[config.mk]
export PLATFORM = asap7
export DESIGN_NAME = l2_cmd_parser
export DESIGN_NICKNAME = d
export VERILOG_FILES = /design/src/rtl/l2_pkg.sv /design/src/rtl/l2_tx_hold.sv /design/src/rtl/l2_cmd_parser.sv
export SDC_FILE = /design/constraint.sdc
export NUM_CORES = 1
export LEC_CHECK = 0
export CAP_MARGIN = 20
export CELL_PAD_IN_SITES_DETAIL_PLACEMENT = 0
export CELL_PAD_IN_SITES_GLOBAL_PLACEMENT = 1
export CORE_MARGIN = 1.2
export CORE_UTILIZATION = 40
export CORNER = WC
export DETAILED_ROUTE_END_ITERATION = 6
export DONT_BUFFER_PORTS = 1
export GPL_TIMING_DRIVEN = 0
export HOLD_SLACK_MARGIN = 10.0
export PLACE_DENSITY = 0.69
export SETUP_SLACK_MARGIN = 2.0
export SLEW_MARGIN = 20
export SYNTH_ARGS = -nofsm -noshare
export SYNTH_HDL_FRONTEND = slang
export SYNTH_HIERARCHICAL = 1
export SYNTH_MINIMUM_KEEP_SIZE = 0
export SYNTH_SLANG_ARGS = --single-unit
[constraint.sdc]
# times in ps, capacitances in fF
create_clock -name clk -period 370 [get_ports clk]
set_clock_uncertainty 10 [all_clocks]
set_input_delay 55.5 -clock clk [delete_from_list [all_inputs] [get_ports clk]]
set_output_delay 55.5 -clock clk [all_outputs]
set_load 1 [all_outputs]
[src/rtl/l2_pkg.sv]
// Shared types and character constants for the Lab2 command parser.
package l2_pkg;

   typedef enum logic [2:0] {
      StGetA,
      StGetOp,
      StGetB,
      StGetT,
      StStart,
      StWait,
      StErr,
      StSend
   } l2_state_e;

   localparam logic [7:0] ChPlus  = 8'h2B;
   localparam logic [7:0] ChMinus = 8'h2D;
   localparam logic [7:0] ChCr    = 8'h0D;
   localparam logic [7:0] ChErr   = 8'h3F;
   localparam logic [7:0] ChTmo   = 8'h21;
   localparam logic [3:0] DigitHi = 4'h3;

   // Any byte in 8'h30..8'h3F counts as a digit; the adder only uses the low nibble.
   function automatic logic is_digit(input logic [7:0] b);
      return b[7:4] == DigitHi;
   endfunction

endpackage

[src/rtl/l2_tx_hold.sv]
// One-entry output register: holds data/valid stable until the consumer accepts it.
module l2_tx_hold (
   input  logic       clk_i,
   input  logic       rst_ni,
   input  logic       load_i,
   input  logic [7:0] data_i,
   input  logic       ready_i,
   output logic       valid_o,
   output logic [7:0] data_o
);

   logic       valid_q, valid_d;
   logic [7:0] data_q, data_d;

   always_comb begin
      valid_d = valid_q;
      data_d  = data_q;
      if (load_i) begin
         valid_d = 1'b1;
         data_d  = data_i;
      end else if (valid_q && ready_i) begin
         valid_d = 1'b0;
      end
   end

   always_ff @(posedge clk_i or negedge rst_ni) begin
      if (!rst_ni) begin
         valid_q <= 1'b0;
         data_q  <= 8'h00;
      end else begin
         valid_q <= valid_d;
         data_q  <= data_d;
      end
   end

   assign valid_o = valid_q;
   assign data_o  = data_q;

endmodule

[src/rtl/l2_cmd_parser.sv]
// Parses "<digit><op><digit><CR>", drives the Lab2 adder and returns its result byte.
module l2_cmd_parser
   import l2_pkg::*;
#(
   parameter int unsigned TIMEOUT = 16  // must be >= 8
) (
   input  logic       clk,
   input  logic       Gl_rst_n,
   input  logic [7:0] rx_data,
   input  logic       rx_valid,
   output logic [7:0] tx_data,
   output logic       tx_valid,
   input  logic       tx_ready,
   output logic [7:0] Gl_r1,
   output logic [7:0] Gl_r2,
   output logic       Gl_subtract,
   output logic       Gl_adder_start,
   input  logic [7:0] L2_adder_data,
   input  logic       L2_adder_rdy,
   output logic       busy,
   output logic       rx_drop
);

   localparam int unsigned CntW = $clog2(TIMEOUT + 1);

   l2_state_e       state_q, state_d;
   logic [7:0]      r1_q, r1_d;
   logic [7:0]      r2_q, r2_d;
   logic            sub_q, sub_d;
   logic            start_q, start_d;
   logic [CntW-1:0] cnt_q, cnt_d;
   logic            tx_load;
   logic [7:0]      tx_load_data;

   always_comb begin
      state_d      = state_q;
      r1_d         = r1_q;
      r2_d         = r2_q;
      sub_d        = sub_q;
      start_d      = 1'b0;
      cnt_d        = cnt_q;
      tx_load      = 1'b0;
      tx_load_data = ChErr;
      unique case (state_q)
         StGetA: begin
            if (rx_valid) begin
               if (is_digit(rx_data)) begin
                  r1_d    = rx_data;
                  state_d = StGetOp;
               end else begin
                  state_d = StErr;
               end
            end
         end
         StGetOp: begin
            if (rx_valid) begin
               if (rx_data == ChPlus) begin
                  sub_d   = 1'b0;
                  state_d = StGetB;
               end else if (rx_data == ChMinus) begin
                  sub_d   = 1'b1;
                  state_d = StGetB;
               end else begin
                  state_d = StErr;
               end
            end
         end
         StGetB: begin
            if (rx_valid) begin
               if (is_digit(rx_data)) begin
                  r2_d    = rx_data;
                  state_d = StGetT;
               end else begin
                  state_d = StErr;
               end
            end
         end
         StGetT: begin
            if (rx_valid) begin
               if (rx_data == ChCr) begin
                  start_d = 1'b1;
                  state_d = StStart;
               end else begin
                  state_d = StErr;
               end
            end
         end
         StStart: begin
            cnt_d   = '0;
            state_d = StWait;
         end
         StWait: begin
            // A ready pulse beats an expiry landing in the same cycle.
            if (L2_adder_rdy) begin
               tx_load      = 1'b1;
               tx_load_data = L2_adder_data;
               state_d      = StSend;
            end else begin
               cnt_d = cnt_q + CntW'(1);
               if (cnt_q == CntW'(TIMEOUT - 1)) begin
                  tx_load      = 1'b1;
                  tx_load_data = ChTmo;
                  state_d      = StSend;
               end
            end
         end
         StErr: begin
            tx_load      = 1'b1;
            tx_load_data = ChErr;
            state_d      = StSend;
         end
         StSend: begin
            if (tx_valid && tx_ready) begin
               state_d = StGetA;
            end
         end
         default: state_d = StGetA;
      endcase
   end

   always_ff @(posedge clk or negedge Gl_rst_n) begin
      if (!Gl_rst_n) begin
         state_q <= StGetA;
         r1_q    <= 8'h00;
         r2_q    <= 8'h00;
         sub_q   <= 1'b0;
         start_q <= 1'b0;
         cnt_q   <= '0;
      end else begin
         state_q <= state_d;
         r1_q    <= r1_d;
         r2_q    <= r2_d;
         sub_q   <= sub_d;
         start_q <= start_d;
         cnt_q   <= cnt_d;
      end
   end

   l2_tx_hold u_tx_hold (
      .clk_i   (clk),
      .rst_ni  (Gl_rst_n),
      .load_i  (tx_load),
      .data_i  (tx_load_data),
      .ready_i (tx_ready),
      .valid_o (tx_valid),
      .data_o  (tx_data)
   );

   assign Gl_r1          = r1_q;
   assign Gl_r2          = r2_q;
   assign Gl_subtract    = sub_q;
   assign Gl_adder_start = start_q;
   assign busy           = (state_q != StGetA);
   // Bytes arriving while a command is executing or its reply is pending are thrown away.
   assign rx_drop        = rx_valid &&
                           (state_q inside {StStart, StWait, StErr, StSend});

endmodule

[asap7_excerpts/config.mk]
# From asap7/config.mk (excerpt)
# The design's config.mk overrides what is set with ?=.
export DONT_USE_CELLS          = *x1p*_ASAP7* *xp*_ASAP7*
export DONT_USE_CELLS          += SDF* ICG*
export PLACE_DENSITY ?= 0.60
export MIN_ROUTING_LAYER       ?= M2
export MIN_CLK_ROUTING_LAYER   ?= M4
export MAX_ROUTING_LAYER       ?= M7
[asap7_excerpts/tech.lef]
# From asap7/lef/asap7_tech_1x_201209.lef (excerpt)
LAYER M2
  TYPE ROUTING ;
  DIRECTION HORIZONTAL ;
  WIDTH 0.018 ;
  PITCH 0.045 0.036 ;
END M2
LAYER M3
  TYPE ROUTING ;
  DIRECTION VERTICAL ;
  PITCH 0.036 ;
  WIDTH 0.018 ;
END M3
LAYER M4
  TYPE ROUTING ;
  DIRECTION HORIZONTAL ;
  PITCH 0.048 ;
  WIDTH 0.024 ;
END M4
LAYER M5
  TYPE ROUTING ;
  DIRECTION VERTICAL ;
  PITCH 0.048 ;
  WIDTH 0.024 ;
END M5
LAYER M6
  TYPE ROUTING ;
  DIRECTION HORIZONTAL ;
  PITCH 0.064 ;
  WIDTH 0.032 ;
END M6
LAYER M7
  TYPE ROUTING ;
  DIRECTION VERTICAL ;
  PITCH 0.064 ;
  WIDTH 0.032 ;
  TYPE ROUTING ;
  DIRECTION VERTICAL ;
END M7
# From asap7/lef/asap7sc7p5t_28_R_1x_220121a.lef (excerpt)
SITE asap7sc7p5t
  CLASS CORE ;
  SIZE 0.054 BY 0.270 ;
END asap7sc7p5t
[asap7_excerpts/setRC.tcl]
# From asap7/setRC.tcl (excerpt)
# kohm/um and fF/um, for estimates until the routed wires are extracted.
set_layer_rc -layer M2 -resistance 4.62311E-02 -capacitance 1.84542E-01
set_layer_rc -layer M3 -resistance 3.63251E-02 -capacitance 1.53955E-01
set_layer_rc -layer M4 -resistance 2.03083E-02 -capacitance 1.89434E-01
set_layer_rc -layer M5 -resistance 1.93005E-02 -capacitance 1.71593E-01
set_layer_rc -layer M6 -resistance 1.18619E-02 -capacitance 1.76146E-01
set_layer_rc -layer M7 -resistance 1.25311E-02 -capacitance 1.47030E-01
set_wire_rc -signal -resistance 3.23151E-02 -capacitance 1.73323E-01
set_wire_rc -clock -resistance 5.13971E-02 -capacitance 1.44549E-01
[asap7_excerpts/cells.lib]
/* Excerpt of the cell library that the flow read, with its values unchanged. Cells: for some kinds
   of gate, the type with the most instances after synthesis of the first run. It also covers part
   of the worst setup path after synthesis of the first run. Delay tables are given for some arcs of
   that path, cut to the rows and columns near its slews and loads. All files have the units and
   conditions of the first. Everything else is left out. */
/* asap7/lib/NLDM/asap7sc7p5t_AO_RVT_SS_nldm_211120.lib.gz */
library (asap7sc7p5t_AO_RVT_SS_nldm_211120) {
  delay_model : table_lookup;
  capacitive_load_unit (1,ff);
  leakage_power_unit : "1pW";
  time_unit : "1ps";
  voltage_unit : "1V";
  input_threshold_pct_fall : 50;
  input_threshold_pct_rise : 50;
  nom_temperature : 100;
  nom_voltage : 0.63;
  output_threshold_pct_fall : 50;
  output_threshold_pct_rise : 50;
  slew_lower_threshold_pct_fall : 10;
  slew_lower_threshold_pct_rise : 10;
  slew_upper_threshold_pct_fall : 90;
  slew_upper_threshold_pct_rise : 90;
  operating_conditions (PVT_0P63V_100C) {
    process : 1;
    temperature : 100;
    voltage : 0.63;
  }
  lu_table_template (delay_template_7x7_x1) {
    variable_1 : input_net_transition;
    variable_2 : total_output_net_capacitance;
  }
  cell (AO21x1_ASAP7_75t_R) {
    area : 0.08748;
    leakage_power () {
      value : 1595.57;
    }
    pin (Y) {
      direction : output;
      function : "(A1 * A2) + (B)";
      max_capacitance : 46.08;
    }
    pin (A1) {
      direction : input;
      capacitance : 0.514506;
      rise_capacitance : 0.514506;
      fall_capacitance : 0.50706;
    }
    pin (A2) {
      direction : input;
      capacitance : 0.528252;
      rise_capacitance : 0.528014;
      fall_capacitance : 0.528252;
    }
    pin (B) {
      direction : input;
      capacitance : 0.529141;
      rise_capacitance : 0.525341;
      fall_capacitance : 0.529141;
    }
  }
  cell (AOI211x1_ASAP7_75t_R) {
    area : 0.17496;
    pin (Y) {
      direction : output;
      function : "(!A1 * !B * !C) + (!A2 * !B * !C)";
      max_capacitance : 46.08;
      timing () {
        related_pin : "A2";
        timing_sense : negative_unate;
        timing_type : combinational;
        cell_rise (delay_template_7x7_x1) {
          index_1 ("40, 80, 160");
          index_2 ("0.72, 1.44");
          values ( \
            "26.3225, 33.9116", \
            "30.0307, 38.6935", \
            "34.0409, 44.6375" \
          );
        }
      }
    }
    pin (A1) {
      direction : input;
      capacitance : 0.760731;
      rise_capacitance : 0.758134;
      fall_capacitance : 0.760731;
    }
    pin (A2) {
      direction : input;
      capacitance : 0.842862;
      rise_capacitance : 0.833361;
      fall_capacitance : 0.842862;
    }
    pin (B) {
      direction : input;
      capacitance : 0.820116;
      rise_capacitance : 0.811382;
      fall_capacitance : 0.820116;
    }
    pin (C) {
      direction : input;
      capacitance : 0.904409;
      rise_capacitance : 0.904409;
      fall_capacitance : 0.901558;
    }
  }
}
/* asap7/lib/NLDM/asap7sc7p5t_INVBUF_RVT_SS_nldm_220122.lib.gz */
library (asap7sc7p5t_INVBUF_RVT_SS_nldm_211120) {
  lu_table_template (delay_template_7x7_x1) {
    variable_1 : input_net_transition;
    variable_2 : total_output_net_capacitance;
  }
  cell (BUFx12f_ASAP7_75t_R) {
    area : 0.26244;
    pin (Y) {
      direction : output;
      function : "A";
      max_capacitance : 368.64;
      timing () {
        related_pin : "A";
        timing_sense : positive_unate;
        timing_type : combinational;
        cell_rise (delay_template_7x7_x1) {
          index_1 ("10, 20, 40");
          index_2 ("5.76, 11.52, 23.04");
          values ( \
            "22.8209, 26.7596, 33.6961", \
            "26.4584, 30.3715, 37.3318", \
            "32.95, 36.8993, 43.8158" \
          );
        }
      }
    }
    pin (A) {
      direction : input;
      capacitance : 2.17579;
      rise_capacitance : 2.17579;
      fall_capacitance : 2.17482;
    }
  }
  cell (INVx1_ASAP7_75t_R) {
    area : 0.04374;
    leakage_power () {
      value : 707.158;
    }
    pin (Y) {
      direction : output;
      function : "!A";
      max_capacitance : 46.08;
    }
    pin (A) {
      direction : input;
      capacitance : 0.578766;
      rise_capacitance : 0.578766;
      fall_capacitance : 0.578112;
    }
  }
}
/* asap7/lib/NLDM/asap7sc7p5t_OA_RVT_SS_nldm_211120.lib.gz */
library (asap7sc7p5t_OA_RVT_SS_nldm_211120) {
  cell (OA21x2_ASAP7_75t_R) {
    area : 0.10206;
    leakage_power () {
      value : 2495.68;
    }
    pin (Y) {
      direction : output;
      function : "(A1 * B) + (A2 * B)";
      max_capacitance : 92.16;
    }
    pin (A1) {
      direction : input;
      capacitance : 0.513005;
      rise_capacitance : 0.508331;
      fall_capacitance : 0.513005;
    }
    pin (A2) {
      direction : input;
      capacitance : 0.542924;
      rise_capacitance : 0.542924;
      fall_capacitance : 0.542145;
    }
    pin (B) {
      direction : input;
      capacitance : 0.531608;
      rise_capacitance : 0.531608;
      fall_capacitance : 0.525547;
    }
  }
}
/* asap7/lib/NLDM/asap7sc7p5t_SEQ_RVT_SS_nldm_220123.lib */
library (asap7sc7p5t_SEQ_RVT_SS_nldm_220123) {
  lu_table_template (delay_template_7x7) {
    variable_1 : input_net_transition;
    variable_2 : total_output_net_capacitance;
  }
  cell (DFFASRHQNx1_ASAP7_75t_R) {
    area : 0.37908;
    leakage_power () {
      value : 4004.39;
    }
    pin (QN) {
      direction : output;
      function : "IQN";
      max_capacitance : 46.08;
      timing () {
        related_pin : "CLK";
        timing_sense : non_unate;
        timing_type : rising_edge;
        cell_fall (delay_template_7x7) {
          index_1 ("5, 10");
          index_2 ("2.88, 5.76, 11.52");
          values ( \
            "103.894, 124.444, 157.11", \
            "105.75, 126.286, 158.988" \
          );
        }
      }
    }
    pin (CLK) {
      direction : input;
      capacitance : 0.433982;
      rise_capacitance : 0.433982;
      fall_capacitance : 0.433396;
    }
    pin (D) {
      direction : input;
      capacitance : 0.527811;
      rise_capacitance : 0.527811;
      fall_capacitance : 0.521693;
    }
    pin (RESETN) {
      direction : input;
      capacitance : 0.704025;
      rise_capacitance : 0.704025;
      fall_capacitance : 0.701066;
    }
    pin (SETN) {
      direction : input;
      capacitance : 1.02641;
      rise_capacitance : 1.02641;
      fall_capacitance : 1.0259;
    }
    ff (IQN,IQNN) {
      clear : "!SETN";
      clocked_on : "CLK";
      next_state : "!D";
      preset : "!RESETN";
    }
  }
}
/* asap7/lib/NLDM/asap7sc7p5t_SIMPLE_RVT_SS_nldm_211120.lib.gz */
library (asap7sc7p5t_SIMPLE_RVT_SS_nldm_211120) {
  lu_table_template (delay_template_7x7_x1) {
    variable_1 : input_net_transition;
    variable_2 : total_output_net_capacitance;
  }
  cell (NAND2x1_ASAP7_75t_R) {
    area : 0.08748;
    leakage_power () {
      value : 1019.9;
    }
    pin (Y) {
      direction : output;
      function : "(!A) + (!B)";
      max_capacitance : 46.08;
    }
    pin (A) {
      direction : input;
      capacitance : 0.924899;
      rise_capacitance : 0.924899;
      fall_capacitance : 0.89242;
    }
    pin (B) {
      direction : input;
      capacitance : 0.924444;
      rise_capacitance : 0.924352;
      fall_capacitance : 0.924444;
    }
  }
  cell (OR2x2_ASAP7_75t_R) {
    area : 0.08748;
    pin (Y) {
      direction : output;
      function : "(A) + (B)";
      max_capacitance : 92.16;
      timing () {
        related_pin : "A";
        timing_sense : positive_unate;
        timing_type : combinational;
        cell_fall (delay_template_7x7_x1) {
          index_1 ("40, 80");
          index_2 ("2.88, 5.76, 11.52");
          values ( \
            "49.4875, 58.1488, 73.2201", \
            "57.5934, 66.4009, 81.6684" \
          );
        }
      }
    }
    pin (A) {
      direction : input;
      capacitance : 0.473034;
      rise_capacitance : 0.464643;
      fall_capacitance : 0.473034;
    }
    pin (B) {
      direction : input;
      capacitance : 0.486821;
      rise_capacitance : 0.486821;
      fall_capacitance : 0.485815;
    }
  }
}
# --- Use of the excerpt's cells after synthesis of the first run ---
synth_cell_usage:
  columns: ["cell_type", "n", "total_area_um2"]
  rows:
  - ["INVx1", 36, 1.575]
  - ["DFFASRHQNx1", 35, 13.268]
  - ["OA21x2", 15, 1.531]
  - ["NAND2x1", 15, 1.312]
  - ["AO21x1", 12, 1.050]
  - ["OR2x2", 6, 0.525]
  - ["BUFx12f", 3, 0.787]
  - ["AOI211x1", 3, 0.525]
  - ["other types (22)", 68, 7.013]
  - ["all cells", 193, 27.585]

# --- Worst setup path after synthesis of the first run, arc by arc ---
# No wires, ideal clock.
synth_path_start:
  path_type: "reg-to-reg"
  launch_clk_at_ps: 0.0
synth_path_arcs:
  columns: ["cell_type", "pins", "edge_in_out", "in_slew_ps", "load_fF", "arc_delay_ps", "out_arrival_ps"]
  rows:
  - ["DFFASRHQNx1", "CLK to QN", "rise to fall", 0.0, 3.41, 105.8, 105.8]
  - ["OR2x2", "A to Y", "fall to fall", 65.1, 3.14, 55.3, 161.2]
  - ["OR4x1", "D to Y", "fall to fall", 27.1, 2.51, 74.6, 235.8]
  - ["AOI211x1", "A2 to Y", "fall to rise", 41.2, 0.51, 24.2, 260.0]
  - ["OA21x2", "A1 to Y", "rise to rise", 32.7, 2.18, 42.3, 302.3]
  - ["BUFx12f", "A to Y", "rise to rise", 24.4, 8.87, 30.0, 332.3]
  - ["BUFx12f", "A to Y", "rise to rise", 18.0, 6.58, 26.3, 358.6]
  - ["AO21x2", "A2 to Y", "rise to rise", 15.0, 0.53, 28.9, 387.4]
synth_path_end:
  t_arrival_ps: 387.4
  required_ps: 326.2
  slack_ps: -61.2

==> summary.log, run 1 <==
INFO  global_routing gr-usage-m3=10.74%
INFO  worst_hold_path hold_depth=4
INFO  sta            relSlewSlack=74.84%
INFO  placement      gp_routability_congestion=0.5329
INFO  logic_synthesis netlist_top_cells_count=INVx1, DFFASRHQNx1, NAND2x1, OA21x2, AO21x1
INFO  die            rows=30
INFO  worst_setup_path timing_worst_setup_path_type=register to register
INFO  detailed_routing wl_per_cell=1.567um
INFO  sta            hold_ws=12.71ps
INFO  run_status     violations=setup timing
INFO  run            drv.max_cap_violation_count=0
INFO  layout         synthToLayoutAreaGrowth=33.30%
INFO  clock_tree     clkSinkCount=35
INFO  sta            maxClockFrequency=2515MHz
INFO  worst_setup_path worstRegToRegCells=7
INFO  logic_synthesis netlist_area=27.59um^2
INFO  clock_tree     clock_tree_from_tritoncts=done
INFO  detailed_routing drc_errors=0
INFO  layout         number_of_nets_in_the_layout=309
INFO  die            top_level_ports=50
INFO  global_routing grt_use_total=6.022%
INFO  global_routing vias_in_the_first_global_route=1841
INFO  logic_synthesis yosys.cell_count.top_type=INVx1
INFO  worst_setup_path crit_fanout=5
INFO  layout         n_antenna_cell=0
INFO  worst_setup_path critPathCaptureType=register
INFO  detailed_routing detail_route.first_pass.iterations=2
INFO  sta            final-hold-violation-count=0
INFO  global_routing globalRouteOverflowTotal=0
INFO  power          p_per_area=10390mW/mm^2
INFO  clock_tree     cts.root.buffer_cell=BUFx2
INFO  layout         layout.filler_cells=407
INFO  run_status     outcome=complete, but fails checks
INFO  logic_synthesis ys_top_cells_by_area=DFFASRHQNx1, INVx1, OA21x2
INFO  logic_synthesis ys_ff_latch=35
INFO  worst_setup_path worst_r2r_startpoint=cnt_q[0]
INFO  worst_setup_path worst_setup_path_start_kind=register
INFO  power          irDropWorstVdd=2731uV
INFO  logic_synthesis synth_cell_type_count=30
INFO  logic_synthesis async_set_or_reset_register_ratio_after_synthesis=100.0%
INFO  global_routing grt_start_max_net_pins=36
INFO  sta            slew_at_the_pin_closest_to_its_max_slew_limit=80.53ps
INFO  layout         proportion_of_layout_cells_with_a_drive_suffix_above_1=38.75%
INFO  worst_hold_path hold_path.class=primary input to register
INFO  detailed_routing drt-total-wl=547um
INFO  clock_tree     number_of_buffers_created_by_cts=5
INFO  power          design_power_total=0.0003819W
INFO  global_routing wire_length_of_the_first_global_routing_pass=870um
INFO  global_routing gr-max-usage-layer=M2
INFO  detailed_routing routed_via_density=5.745
INFO  worst_setup_path crit_path_start=cnt_q[0]
INFO  detailed_routing vias=2005
INFO  clock_tree     clockBufferDepth=2
INFO  placement      port_buffers=0
INFO  global_routing globalRoutem2Util=13.85%
INFO  logic_synthesis synth_area_per_cell=0.1429um^2
INFO  logic_synthesis synth_sequential_area_ratio=48.10%
INFO  sta            setup_repair_after_global_routing_missed_its_margin=true
INFO  worst_setup_path worst_ep_required_time=412ps
INFO  die            height_of_the_die=10.70um
INFO  die            fp.dieArea=114.6um^2
INFO  worst_hold_path min-delay-start=rx_data[6]
INFO  detailed_routing drt.antenna.violating_nets=0
INFO  die            coreArea=66.92um^2
INFO  worst_setup_path critical_path_arrival=440ps
INFO  logic_synthesis synth_cells=193
INFO  logic_synthesis synthDominantAreaCellType=DFFASRHQNx1
INFO  sta            final_period_minus_worst_setup_slack=397.6ps
INFO  die            fp.dieW=10.70um
INFO  sta            final.setup.worst_slack=-27.62ps
INFO  logic_synthesis flip_flop_cell_with_the_highest_count_after_synthesis=DFFASRHQNx1
INFO  logic_synthesis yosysTopAreaCellShare=48.10%
INFO  sta            drv_slew=0
INFO  global_routing grtUsagem4=2.188%
INFO  sta            min_period_over_period=107.5%
INFO  clock_tree     clkLatencyLatePin=80ps
INFO  sta            final.setup.tns=-252.4ps
INFO  die            floorplan.initialDensity=41.22%
INFO  power          p_leak=400.3nW
INFO  clock_tree     cts.htree.levels=2
INFO  placement      detailed_place_hpwl=375.1um
INFO  logic_synthesis synth_warnings=33
INFO  clock_tree     clkTransAtPathRegs=59ps
INFO  detailed_routing detailedRoute.firstIterationViolations=65
INFO  sta            setup_viol=12
==> worst max-delay path, stage by stage, from the launching register on <==
cell and delay, ps:
DFFASRHQNx1 103, OR2x2 44, OR4x1 66, AOI211x1 23, OA21x2 43, BUFx12f 29, BUFx12f 24, AO21x1 26
==> cell type report <==
class | count | area (um^2) | share of cell area [%]
inverter | 38 | 1.793 | 4.877
tap | 60 | 1.750 | 4.758
clock inverter | 2 | 0.1750 | 0.4758
buffer | 7 | 1.225 | 3.331
tie | 35 | 1.531 | 4.163
sequential | 35 | 13.27 | 36.08
timing repair buffer | 55 | 4.928 | 13.40
clock buffer | 6 | 0.5686 | 1.546
multi-input combinational | 111 | 11.53 | 31.36
==> repair_timing <==
item,4_1_cts,5_1_grt
cloned,1,1
setup endpoints to repair,22,23
hold buffers,23,6
endpoints found under the hold margin,57,12
pin swaps,9,5
setup buffers,14,8
gates resized for setup,11,12
==> state kept, by name, indices dropped and copies added, names as in the netlist <==
register and flops:
cnt_q 5, u_tx_hold/valid_o 1, Gl_adder_start 1, state_q 3, Gl_subtract 1, Gl_r2 8
Gl_r1 8, u_tx_hold/data_o 8
==> placed cells by master, fill, tap and decap left out, drive strengths merged, types with 8 or more instances in the layout <==
master,count
OR4,8
DFFASRHQN,35
TIEHI,35
AND2,11
OA21,15
NAND2,16
NOR2,12
INV,40
AO21,13
BUF,68
==> logic make-up after synthesis <==
logic type / Yosys count / synth area share [%]
AOI/OAI and AO/OA: 41 / 16.28
xor gates and xnor gates: 1 / 0.6342
buffers and inverters: 45 / 10.62
DFF: 35 / 48.10
other: 2 / 0.3171
and+or+nand+nor: 69 / 24.05
==> per-stage QoR <==
stage | utilization (%) | area (um^2) | std cells | setup WS, ps
2_1_floorplan | - | 29.03 | 226 | -61.22
3_3_place_gp | 45.99 | 30.78 | 286 | -76.53
3_5_place_dp | 45.99 | 30.78 | 286 | -79.05
4_1_cts | 52.24 | 34.96 | 332 | -24.30
5_1_grt | 54.95 | 36.77 | 349 | -38.10
6_report | 54.95 | 36.77 | 349 | -27.62
==> report_power, final <==
| part | switching (W) | internal, W | leakage (nW) |
|---|---|---|---|
| logic | 0.0000950 | 0.000109 | 303 |
| registers | 0.0000155 | 0.000108 | 86.0 |
| clock network | 0.0000321 | 0.0000222 | 11.8 |
| total | 0.000143 | 0.000239 | 400 |
==> worst paths after layout <==
check                                      end  slack [ps]
max                        u_tx_hold/data_o[1]         -28
min                                 state_q[0]          13
max reg2reg                u_tx_hold/data_o[1]         -28
min reg2reg                           Gl_r1[4]          70
max in group asynchronous             Gl_r2[0]         192
min in group asynchronous             cnt_q[4]          28
==> routing by layer <==
| layer | wire (um) | part of all wire [%] | up-vias |
|---|---|---|---|
| M2 | 213 | 39 | 1106 |
| M3 | 247 | 45 | 87 |
| M4 | 49 | 9.0 | 36 |
| M1 | - | - | 776 |
| M5 | 37 | 6.8 | 0 |
| M6 | 0 | 0 | 0 |
| M7 | 0 | 0 | - |
Power figures use the tool's default switching activity.
==> run 2, diff against run 1 <==
--- a/config.mk
+++ b/config.mk
@@ -15,7 +15,7 @@
 export DONT_BUFFER_PORTS = 1
 export GPL_TIMING_DRIVEN = 0
 export HOLD_SLACK_MARGIN = 10.0
-export PLACE_DENSITY = 0.69
+export PLACE_DENSITY = 0.82
 export SETUP_SLACK_MARGIN = 2.0
 export SLEW_MARGIN = 20
 export SYNTH_ARGS = -nofsm -noshare
==> run 2 against run 1 <==
  * The flow still finishes with violations (setup timing)
  * Combinational power shrank 11%
  * Setup slack better by 5.7 ps
  * Utilization shrank 1.5 points
  * Clock power is 5.5% lower
  * Non-clock buffer count decreased by 7
  * Die area stayed put
  * Hold slack improved by 2.8 ps
  * Largest power group unchanged
  * Routed wire length is 1.6% lower
  * First-iteration DRC count is 54% lower
  * Critical path depth unchanged
  * Global-route usage down 0.31 points
  * Cell count decreased by 2.0%
==> summary.log, run 2 (synthesis results as in run 1) <==
INFO  run_status     outcome=complete, but fails checks [unchanged]
INFO  run_status     violations=setup timing [unchanged]
INFO  sta            final-hold-violation-count=0 [unchanged]
INFO  detailed_routing wl_per_cell=1.573um [was 1.567 um]
INFO  worst_setup_path timing_worst_setup_path_type=register to register [unchanged]
INFO  power          design_power_total=0.0003575W [was 0.0003819 W]
INFO  placement      dp_worst_setup_slack=-78.18ps [was -79.05 ps]
INFO  sta            slew_at_the_pin_closest_to_its_max_slew_limit=82.34ps [was 80.53 ps]
INFO  detailed_routing drc_errors=0 [unchanged]
INFO  worst_setup_path worstRegToRegCells=7 [unchanged]
INFO  sta            setup_viol=9 [was 12]
INFO  sta            setup_repair_after_global_routing_missed_its_margin=true [unchanged]
INFO  power          irDropWorstVdd=2587uV [was 2731 uV]
INFO  clock_tree     cts.root.buffer_cell=BUFx2 [unchanged]
INFO  worst_setup_path worst_r2r_startpoint=cnt_q[0] [unchanged]
INFO  sta            final.setup.worst_slack=-21.97ps [was -27.62 ps]
INFO  clock_tree     number_of_buffers_created_by_cts=5 [unchanged]
INFO  layout         n_antenna_cell=0 [unchanged]
INFO  placement      detailed_place_hpwl=373.6um [was 375.1 um]
INFO  global_routing grt_start_max_net_pins=36 [unchanged]
INFO  detailed_routing wl_m3=258um [was 247 um]
INFO  detailed_routing routed_via_density=5.754 [was 5.745]
INFO  worst_setup_path crit_fanout=4 [was 5]
INFO  clock_tree     clock_tree_from_tritoncts=done [unchanged]
INFO  worst_hold_path hold_depth=4 [unchanged]
INFO  sta            final.setup.tns=-183.9ps [was -252.4 ps]
INFO  sta            relSlewSlack=74.27% [was 74.84%]
INFO  detailed_routing drt-total-wl=538um [was 547 um]
INFO  detailed_routing wl_m4=53um [was 49 um]
INFO  worst_setup_path worst_ep_required_time=434ps [was 412 ps]
INFO  layout         proportion_of_layout_cells_with_a_drive_suffix_above_1=37.23% [was 38.75%]
INFO  sta            min_period_over_period=105.9% [was 107.5%]
INFO  clock_tree     clkLatencyLatePin=76ps [was 80 ps]
INFO  global_routing wire_length_of_the_first_global_routing_pass=825um [was 870 um]
INFO  run            drv.max_cap_violation_count=0 [unchanged]
INFO  die            fp.dieArea=114.6um^2 [unchanged]
INFO  die            fp.dieW=10.70um [unchanged]
INFO  layout         synthToLayoutAreaGrowth=29.55% [was 33.30%]
INFO  power          p_per_area=10000mW/mm^2 [was 10390 mW/mm^2]
INFO  sta            final_period_minus_worst_setup_slack=392.0ps [was 397.6 ps]
INFO  die            coreArea=66.92um^2 [unchanged]
INFO  clock_tree     clkTransAtPathRegs=47ps [was 59 ps]
INFO  worst_hold_path min-delay-start=tx_ready [was rx_data[6]]
INFO  placement      gp_routability_congestion=0.5337 [was 0.5329]
INFO  layout         number_of_nets_in_the_layout=302 [was 309]
INFO  global_routing vias_in_the_first_global_route=1856 [was 1841]
INFO  sta            maxClockFrequency=2551MHz [was 2515 MHz]
INFO  layout         layout_commonest_cell=BUFx2 [unchanged]
INFO  die            floorplan.initialDensity=41.22% [unchanged]
INFO  placement      port_buffers=0 [unchanged]
INFO  layout         layout.filler_cells=349 [was 407]
INFO  global_routing grt_use_total=5.707% [was 6.022%]
INFO  detailed_routing routedLengthm2=186um [was 213 um]
INFO  die            height_of_the_die=10.70um [unchanged]
INFO  worst_hold_path hold-path-endpoint=state_q[0] [unchanged]
INFO  clock_tree     clockBufferDepth=2 [unchanged]
INFO  detailed_routing vias=1968 [was 2005]
INFO  layout         mostFrequentLayoutCells=BUFx2, INVx1, DFFASRHQNx1, TIEHIx1, OA21x2 [unchanged]
INFO  worst_hold_path hold_path.class=primary input to register [unchanged]
INFO  global_routing globalRouteOverflowTotal=0 [unchanged]
INFO  detailed_routing drt.antenna.violating_nets=0 [unchanged]
INFO  clock_tree     clkSinkCount=35 [unchanged]
INFO  detailed_routing detailedRoute.firstIterationViolations=30 [was 65]
INFO  clock_tree     cts.htree.levels=2 [unchanged]
INFO  sta            drv_slew=0 [unchanged]
INFO  worst_setup_path critical_path_arrival=456ps [was 440 ps]
INFO  power          p_leak=372.3nW [was 400.3 nW]
INFO  worst_setup_path worst_setup_path_start_kind=register [unchanged]
INFO  detailed_routing detail_route.first_pass.iterations=2 [unchanged]
INFO  die            top_level_ports=50 [unchanged]
INFO  worst_setup_path critPathCaptureType=register [unchanged]
INFO  worst_setup_path regToRegSetupSlack=-22ps [was -28 ps]
INFO  worst_setup_path crit-reg2reg-capture=u_tx_hold/data_o[7] [was u_tx_hold/data_o[1]]
INFO  die            rows=30 [unchanged]
## run 2: cell count changes in the layout (fill, tap and decap cells not counted), sizes merged
cell,before,now
INV,40,38
BUF,68,63
## run 2: critical path, cell delays in order (launching register included)
cell,delay [ps]
DFFASRHQNx1,100
OR2x2,44
OR4x1,68
AOI211x1,24
OA21x2,55
BUFx3,38
NOR2x1,14
AO21x1,35
## run 2: area by class of cell
| class | count | area [um^2] | share of cell area, % |
|---|---|---|---|
| plain buffers | 6 | 0.9914 | 2.774 |
| flip-flops and latches | 35 | 13.27 | 37.13 |
| clock buffers | 8 | 0.7144 | 1.999 |
| repair buffers | 49 | 4.199 | 11.75 |
| well taps | 60 | 1.750 | 4.896 |
| inverters | 38 | 1.750 | 4.896 |
| multi-input cells | 111 | 11.53 | 32.27 |
| tie cells | 35 | 1.531 | 4.284 |
## run 2: metal layers
| metal | global-route usage (%) | part of all wire [%] | up-vias |
|---|---|---|---|
| M1 | - | - | 762 |
| M2 | 11.24 | 35 | 1064 |
| M3 | 11.40 | 48 | 103 |
| M4 | 2.475 | 9.9 | 39 |
| M5 | 2.866 | 7.4 | 0 |
| M6 | 0 | 0 | 0 |
| M7 | 0 | 0 | - |
## run 2: worst max-delay path by stage
| stage | start | to |
|---|---|---|
| 3_5_place_dp | cnt_q[0] | u_tx_hold/data_o[4] |
| 6_report | cnt_q[0] | u_tx_hold/data_o[7] |
| 5_1_grt | cnt_q[0] | u_tx_hold/data_o[7] |
| 3_3_place_gp | cnt_q[0] | u_tx_hold/data_o[4] |
| 4_1_cts | cnt_q[0] | u_tx_hold/data_o[0] |
| 2_1_floorplan | cnt_q[0] | u_tx_hold/data_o[4] |
## run 2: stage by stage
stage / utilization, % / area, um^2 / hold slack [ps] / instances
floorplan: - / 29.03 / 17.25 / 226
global route: 53.40 / 35.74 / 10.96 / 342
global placement: 45.99 / 30.78 / 18.15 / 286
CTS: 51.92 / 34.74 / 10.32 / 333
finish: 53.40 / 35.74 / 15.53 / 342
detailed placement: 45.99 / 30.78 / 18.03 / 286
## run 2: what timing repair did
item | in CTS | in global routing
gates resized for setup | 10 | 5
setup endpoints to repair | 19 | 21
hold buffers | 22 | 3
hold endpoints to repair | 56 | 8
gates cloned | 1 | 1
pin swaps | 7 | 8
setup buffers | 16 | 4
## run 2: power by group
part	internal, W	total (W)	switching [W]
clock	0.0000237	0.0000513	0.0000276
combinational	0.0000918	0.000182	0.0000895
sequential	0.000108	0.000125	0.0000164
total	0.000224	0.000357	0.000134
==> run 3, diff against run 2 <==
--- a/config.mk
+++ b/config.mk
@@ -8,6 +8,7 @@
 export CAP_MARGIN = 20
 export CELL_PAD_IN_SITES_DETAIL_PLACEMENT = 0
 export CELL_PAD_IN_SITES_GLOBAL_PLACEMENT = 1
+export CORE_ASPECT_RATIO = 1.4
 export CORE_MARGIN = 1.2
 export CORE_UTILIZATION = 40
 export CORNER = WC
==> run 3 against run 2 <==
  * Highest routed layer unchanged
  * Die area increased by 0.49%
  * Critical path type unchanged
  * The flow still finishes with violations (setup timing)
  * Non-clock buffer count increased by 8
  * First-iteration DRC count decreased by 23%
==> summary.log, run 3 (synthesis results as in run 1) <==
INFO  clock_tree     number_of_buffers_created_by_cts=5 [unchanged]
INFO  sta            hold_ws=12.82ps [was 15.53 ps]
INFO  clock_tree     cts.root.buffer_cell=BUFx2 [unchanged]
INFO  worst_setup_path worstRegToRegCells=7 [unchanged]
INFO  detailed_routing drt.antenna.violating_nets=0 [unchanged]
INFO  global_routing wire_length_of_the_first_global_routing_pass=887um [was 825 um]
INFO  worst_setup_path worst_r2r_startpoint=cnt_q[0] [unchanged]
INFO  global_routing gr-max-usage-layer=M3 [unchanged]
INFO  die            top_level_ports=50 [unchanged]
INFO  detailed_routing drc_errors=0 [unchanged]
INFO  die            fp.dieW=9.418um [was 10.70 um]
INFO  worst_setup_path worst_ep_required_time=412ps [was 434 ps]
INFO  worst_setup_path critPathCaptureType=register [unchanged]
INFO  worst_setup_path timing_worst_setup_path_type=register to register [unchanged]
INFO  sta            maxClockFrequency=2450MHz [was 2551 MHz]
INFO  sta            min_period_over_period=110.3% [was 105.9%]
INFO  global_routing vias_in_the_first_global_route=1933 [was 1856]
INFO  placement      placed_cells_incl_taps=296 [was 286]
INFO  placement      port_buffers=0 [unchanged]
INFO  placement      gp_routability_congestion=0.5312 [was 0.5337]
INFO  clock_tree     clkTransAtPathRegs=56ps [was 47 ps]
INFO  layout         post-route-util=56.04% [was 53.40%]
INFO  sta            relSlewSlack=73.95% [was 74.27%]
INFO  die            rows=35 [was 30]
INFO  die            floorplan.initialDensity=41.90% [was 41.22%]
INFO  layout         n_antenna_cell=0 [unchanged]
INFO  layout         mostFrequentLayoutCells=BUFx2, INVx1, DFFASRHQNx1, TIEHIx1, OA21x2 [unchanged]
INFO  worst_hold_path hold_path.class=primary input to register [unchanged]
INFO  sta            final-hold-violation-count=0 [unchanged]
INFO  layout         layout_commonest_cell=BUFx2 [unchanged]
INFO  run_status     violations=setup timing [unchanged]
INFO  placement      detailed_place_hpwl=385.7um [was 373.6 um]
INFO  sta            drv_slew=0 [unchanged]
INFO  sta            setup_viol=14 [was 9]
INFO  sta            final.setup.tns=-326.6ps [was -183.9 ps]
INFO  die            fp.dieArea=115.1um^2 [was 114.6 um^2]
INFO  clock_tree     clockBufferDepth=2 [unchanged]
INFO  worst_setup_path setup.worst_path.end=u_tx_hold/data_o[4] [was u_tx_hold/data_o[7]]
INFO  layout         synthToLayoutAreaGrowth=33.72% [was 29.55%]
INFO  worst_setup_path critical_path_arrival=451ps [was 456 ps]
INFO  die            coreArea=65.83um^2 [was 66.92 um^2]
INFO  sta            final.setup.worst_slack=-38.12ps [was -21.97 ps]
INFO  clock_tree     clkLatencyLatePin=79ps [was 76 ps]
INFO  die            height_of_the_die=12.23um [was 10.70 um]
INFO  power          p_per_area=10280mW/mm^2 [was 10000 mW/mm^2]
INFO  layout         proportion_of_layout_cells_with_a_drive_suffix_above_1=38.28% [was 37.23%]
INFO  global_routing grt_use_total=6.030% [was 5.707%]
INFO  detailed_routing detailedRoute.firstIterationViolations=23 [was 30]
INFO  global_routing grtUsagem4=2.457% [was 2.475%]
INFO  worst_setup_path worst_setup_path_start_kind=register [unchanged]
INFO  layout         finish.cell_count_without_fillers=360 [was 342]
INFO  detailed_routing drt-total-wl=561um [was 538 um]
INFO  sta            slew_at_the_pin_closest_to_its_max_slew_limit=83.36ps [was 82.34 ps]
INFO  detailed_routing vias=2006 [was 1968]
INFO  power          irDropWorstVdd=2288uV [was 2587 uV]
INFO  clock_tree     cts.htree.levels=2 [unchanged]
INFO  worst_setup_path crit_path_start=cnt_q[0] [unchanged]
INFO  global_routing globalRoutem2Util=11.68% [was 11.24%]
INFO  sta            final_period_minus_worst_setup_slack=408.1ps [was 392.0 ps]
INFO  sta            setup_repair_after_global_routing_missed_its_margin=true [unchanged]
INFO  worst_setup_path crit_fanout=7 [was 4]
INFO  run            drv.max_cap_violation_count=0 [unchanged]
INFO  detailed_routing detail_route.first_pass.iterations=3 [was 2]
INFO  detailed_routing wl_per_cell=1.558um [was 1.573 um]
INFO  global_routing gr-usage-m3=12.80% [was 11.40%]
INFO  run_status     outcome=complete, but fails checks [unchanged]
INFO  worst_setup_path regToRegSetupSlack=-38ps [was -22 ps]
INFO  clock_tree     clkSinkCount=35 [unchanged]
INFO  power          p_leak=398.2nW [was 372.3 nW]
INFO  worst_setup_path crit-reg2reg-capture=u_tx_hold/data_o[4] [was u_tx_hold/data_o[7]]
INFO  clock_tree     clock_tree_from_tritoncts=done [unchanged]
INFO  global_routing globalRouteOverflowTotal=0 [unchanged]
INFO  global_routing grt_start_max_net_pins=36 [unchanged]
INFO  layout         number_of_nets_in_the_layout=310 [was 302]
INFO  layout         layout.filler_cells=355 [was 349]
INFO  detailed_routing routed_via_density=5.572 [was 5.754]
run 3: how the worst min path moves through the flow:
stage,from,end,slack (ps),cells past startpoint
finish,rx_valid,Gl_adder_start,13,4
global placement,Gl_rst_n,Gl_r1[4],18,0
floorplan,Gl_rst_n,Gl_adder_start,17,0
global route,rx_valid,Gl_adder_start,10,4
detailed placement,Gl_rst_n,Gl_r1[5],18,0
CTS,rx_valid,Gl_adder_start,12,4
run 3: worst max-delay path: stages (launching register included):
cell and delay, ps:
DFFASRHQNx1 104, OR2x2 45, OR4x1 66, AOI211x1 24
OA21x2 43, BUFx12f 31, BUFx12f 26, AO21x2 29
run 3: layer usage:
| layer | share of wire [%] | up-vias | wire, um |
|---|---|---|---|
| M7 | 0 | - | 0 |
| M6 | 0 | 0 | 0 |
| M5 | 4.6 | 0 | 26 |
| M4 | 8.9 | 32 | 50 |
| M3 | 52 | 125 | 291 |
| M2 | 34 | 1070 | 193 |
| M1 | - | 779 | - |
run 3: what timing repair did:
| action | 4_1_cts | 5_1_grt |
|---|---|---|
| pin swaps | 9 | 4 |
| cloned | 1 | 0 |
| endpoints found under the hold margin | 56 | 9 |
| setup endpoints to repair | 24 | 25 |
| hold buffers | 24 | 2 |
| setup buffers | 18 | 9 |
| gates resized for setup | 7 | 5 |
run 3: power breakdown:
| part | leakage, nW | internal, W | total (W) | switching [W] |
|---|---|---|---|---|
| clock | 11.8 | 0.0000221 | 0.0000539 | 0.0000317 |
| sequential | 86.0 | 0.000108 | 0.000124 | 0.0000158 |
| combinational | 300 | 0.000107 | 0.000201 | 0.0000944 |
run 3: through the flow:
stage               instance area [um^2]  setup WS [ps]  total power [W]
floorplan                          29.03         -61.22        0.0002681
global placement                   31.07         -78.55        0.0002820
detailed placement                 31.07         -82.55        0.0002835
CTS                                35.49         -35.58        0.0003671
global route                       36.89         -47.43        0.0003935
finish                             36.89         -38.12        0.0003791
run 3: cell type report:
| class | count | area [um^2] | area share, % |
|---|---|---|---|
| clock buffer | 6 | 0.5686 | 1.542 |
| timing repair buffer | 56 | 4.943 | 13.40 |
| clock inverter | 2 | 0.1750 | 0.4743 |
| sequential | 35 | 13.27 | 35.97 |
| inverter | 38 | 1.735 | 4.704 |
| tie | 35 | 1.531 | 4.150 |
| multi-input combinational | 111 | 11.42 | 30.95 |
| tap | 70 | 2.041 | 5.534 |
| buffer | 7 | 1.210 | 3.281 |
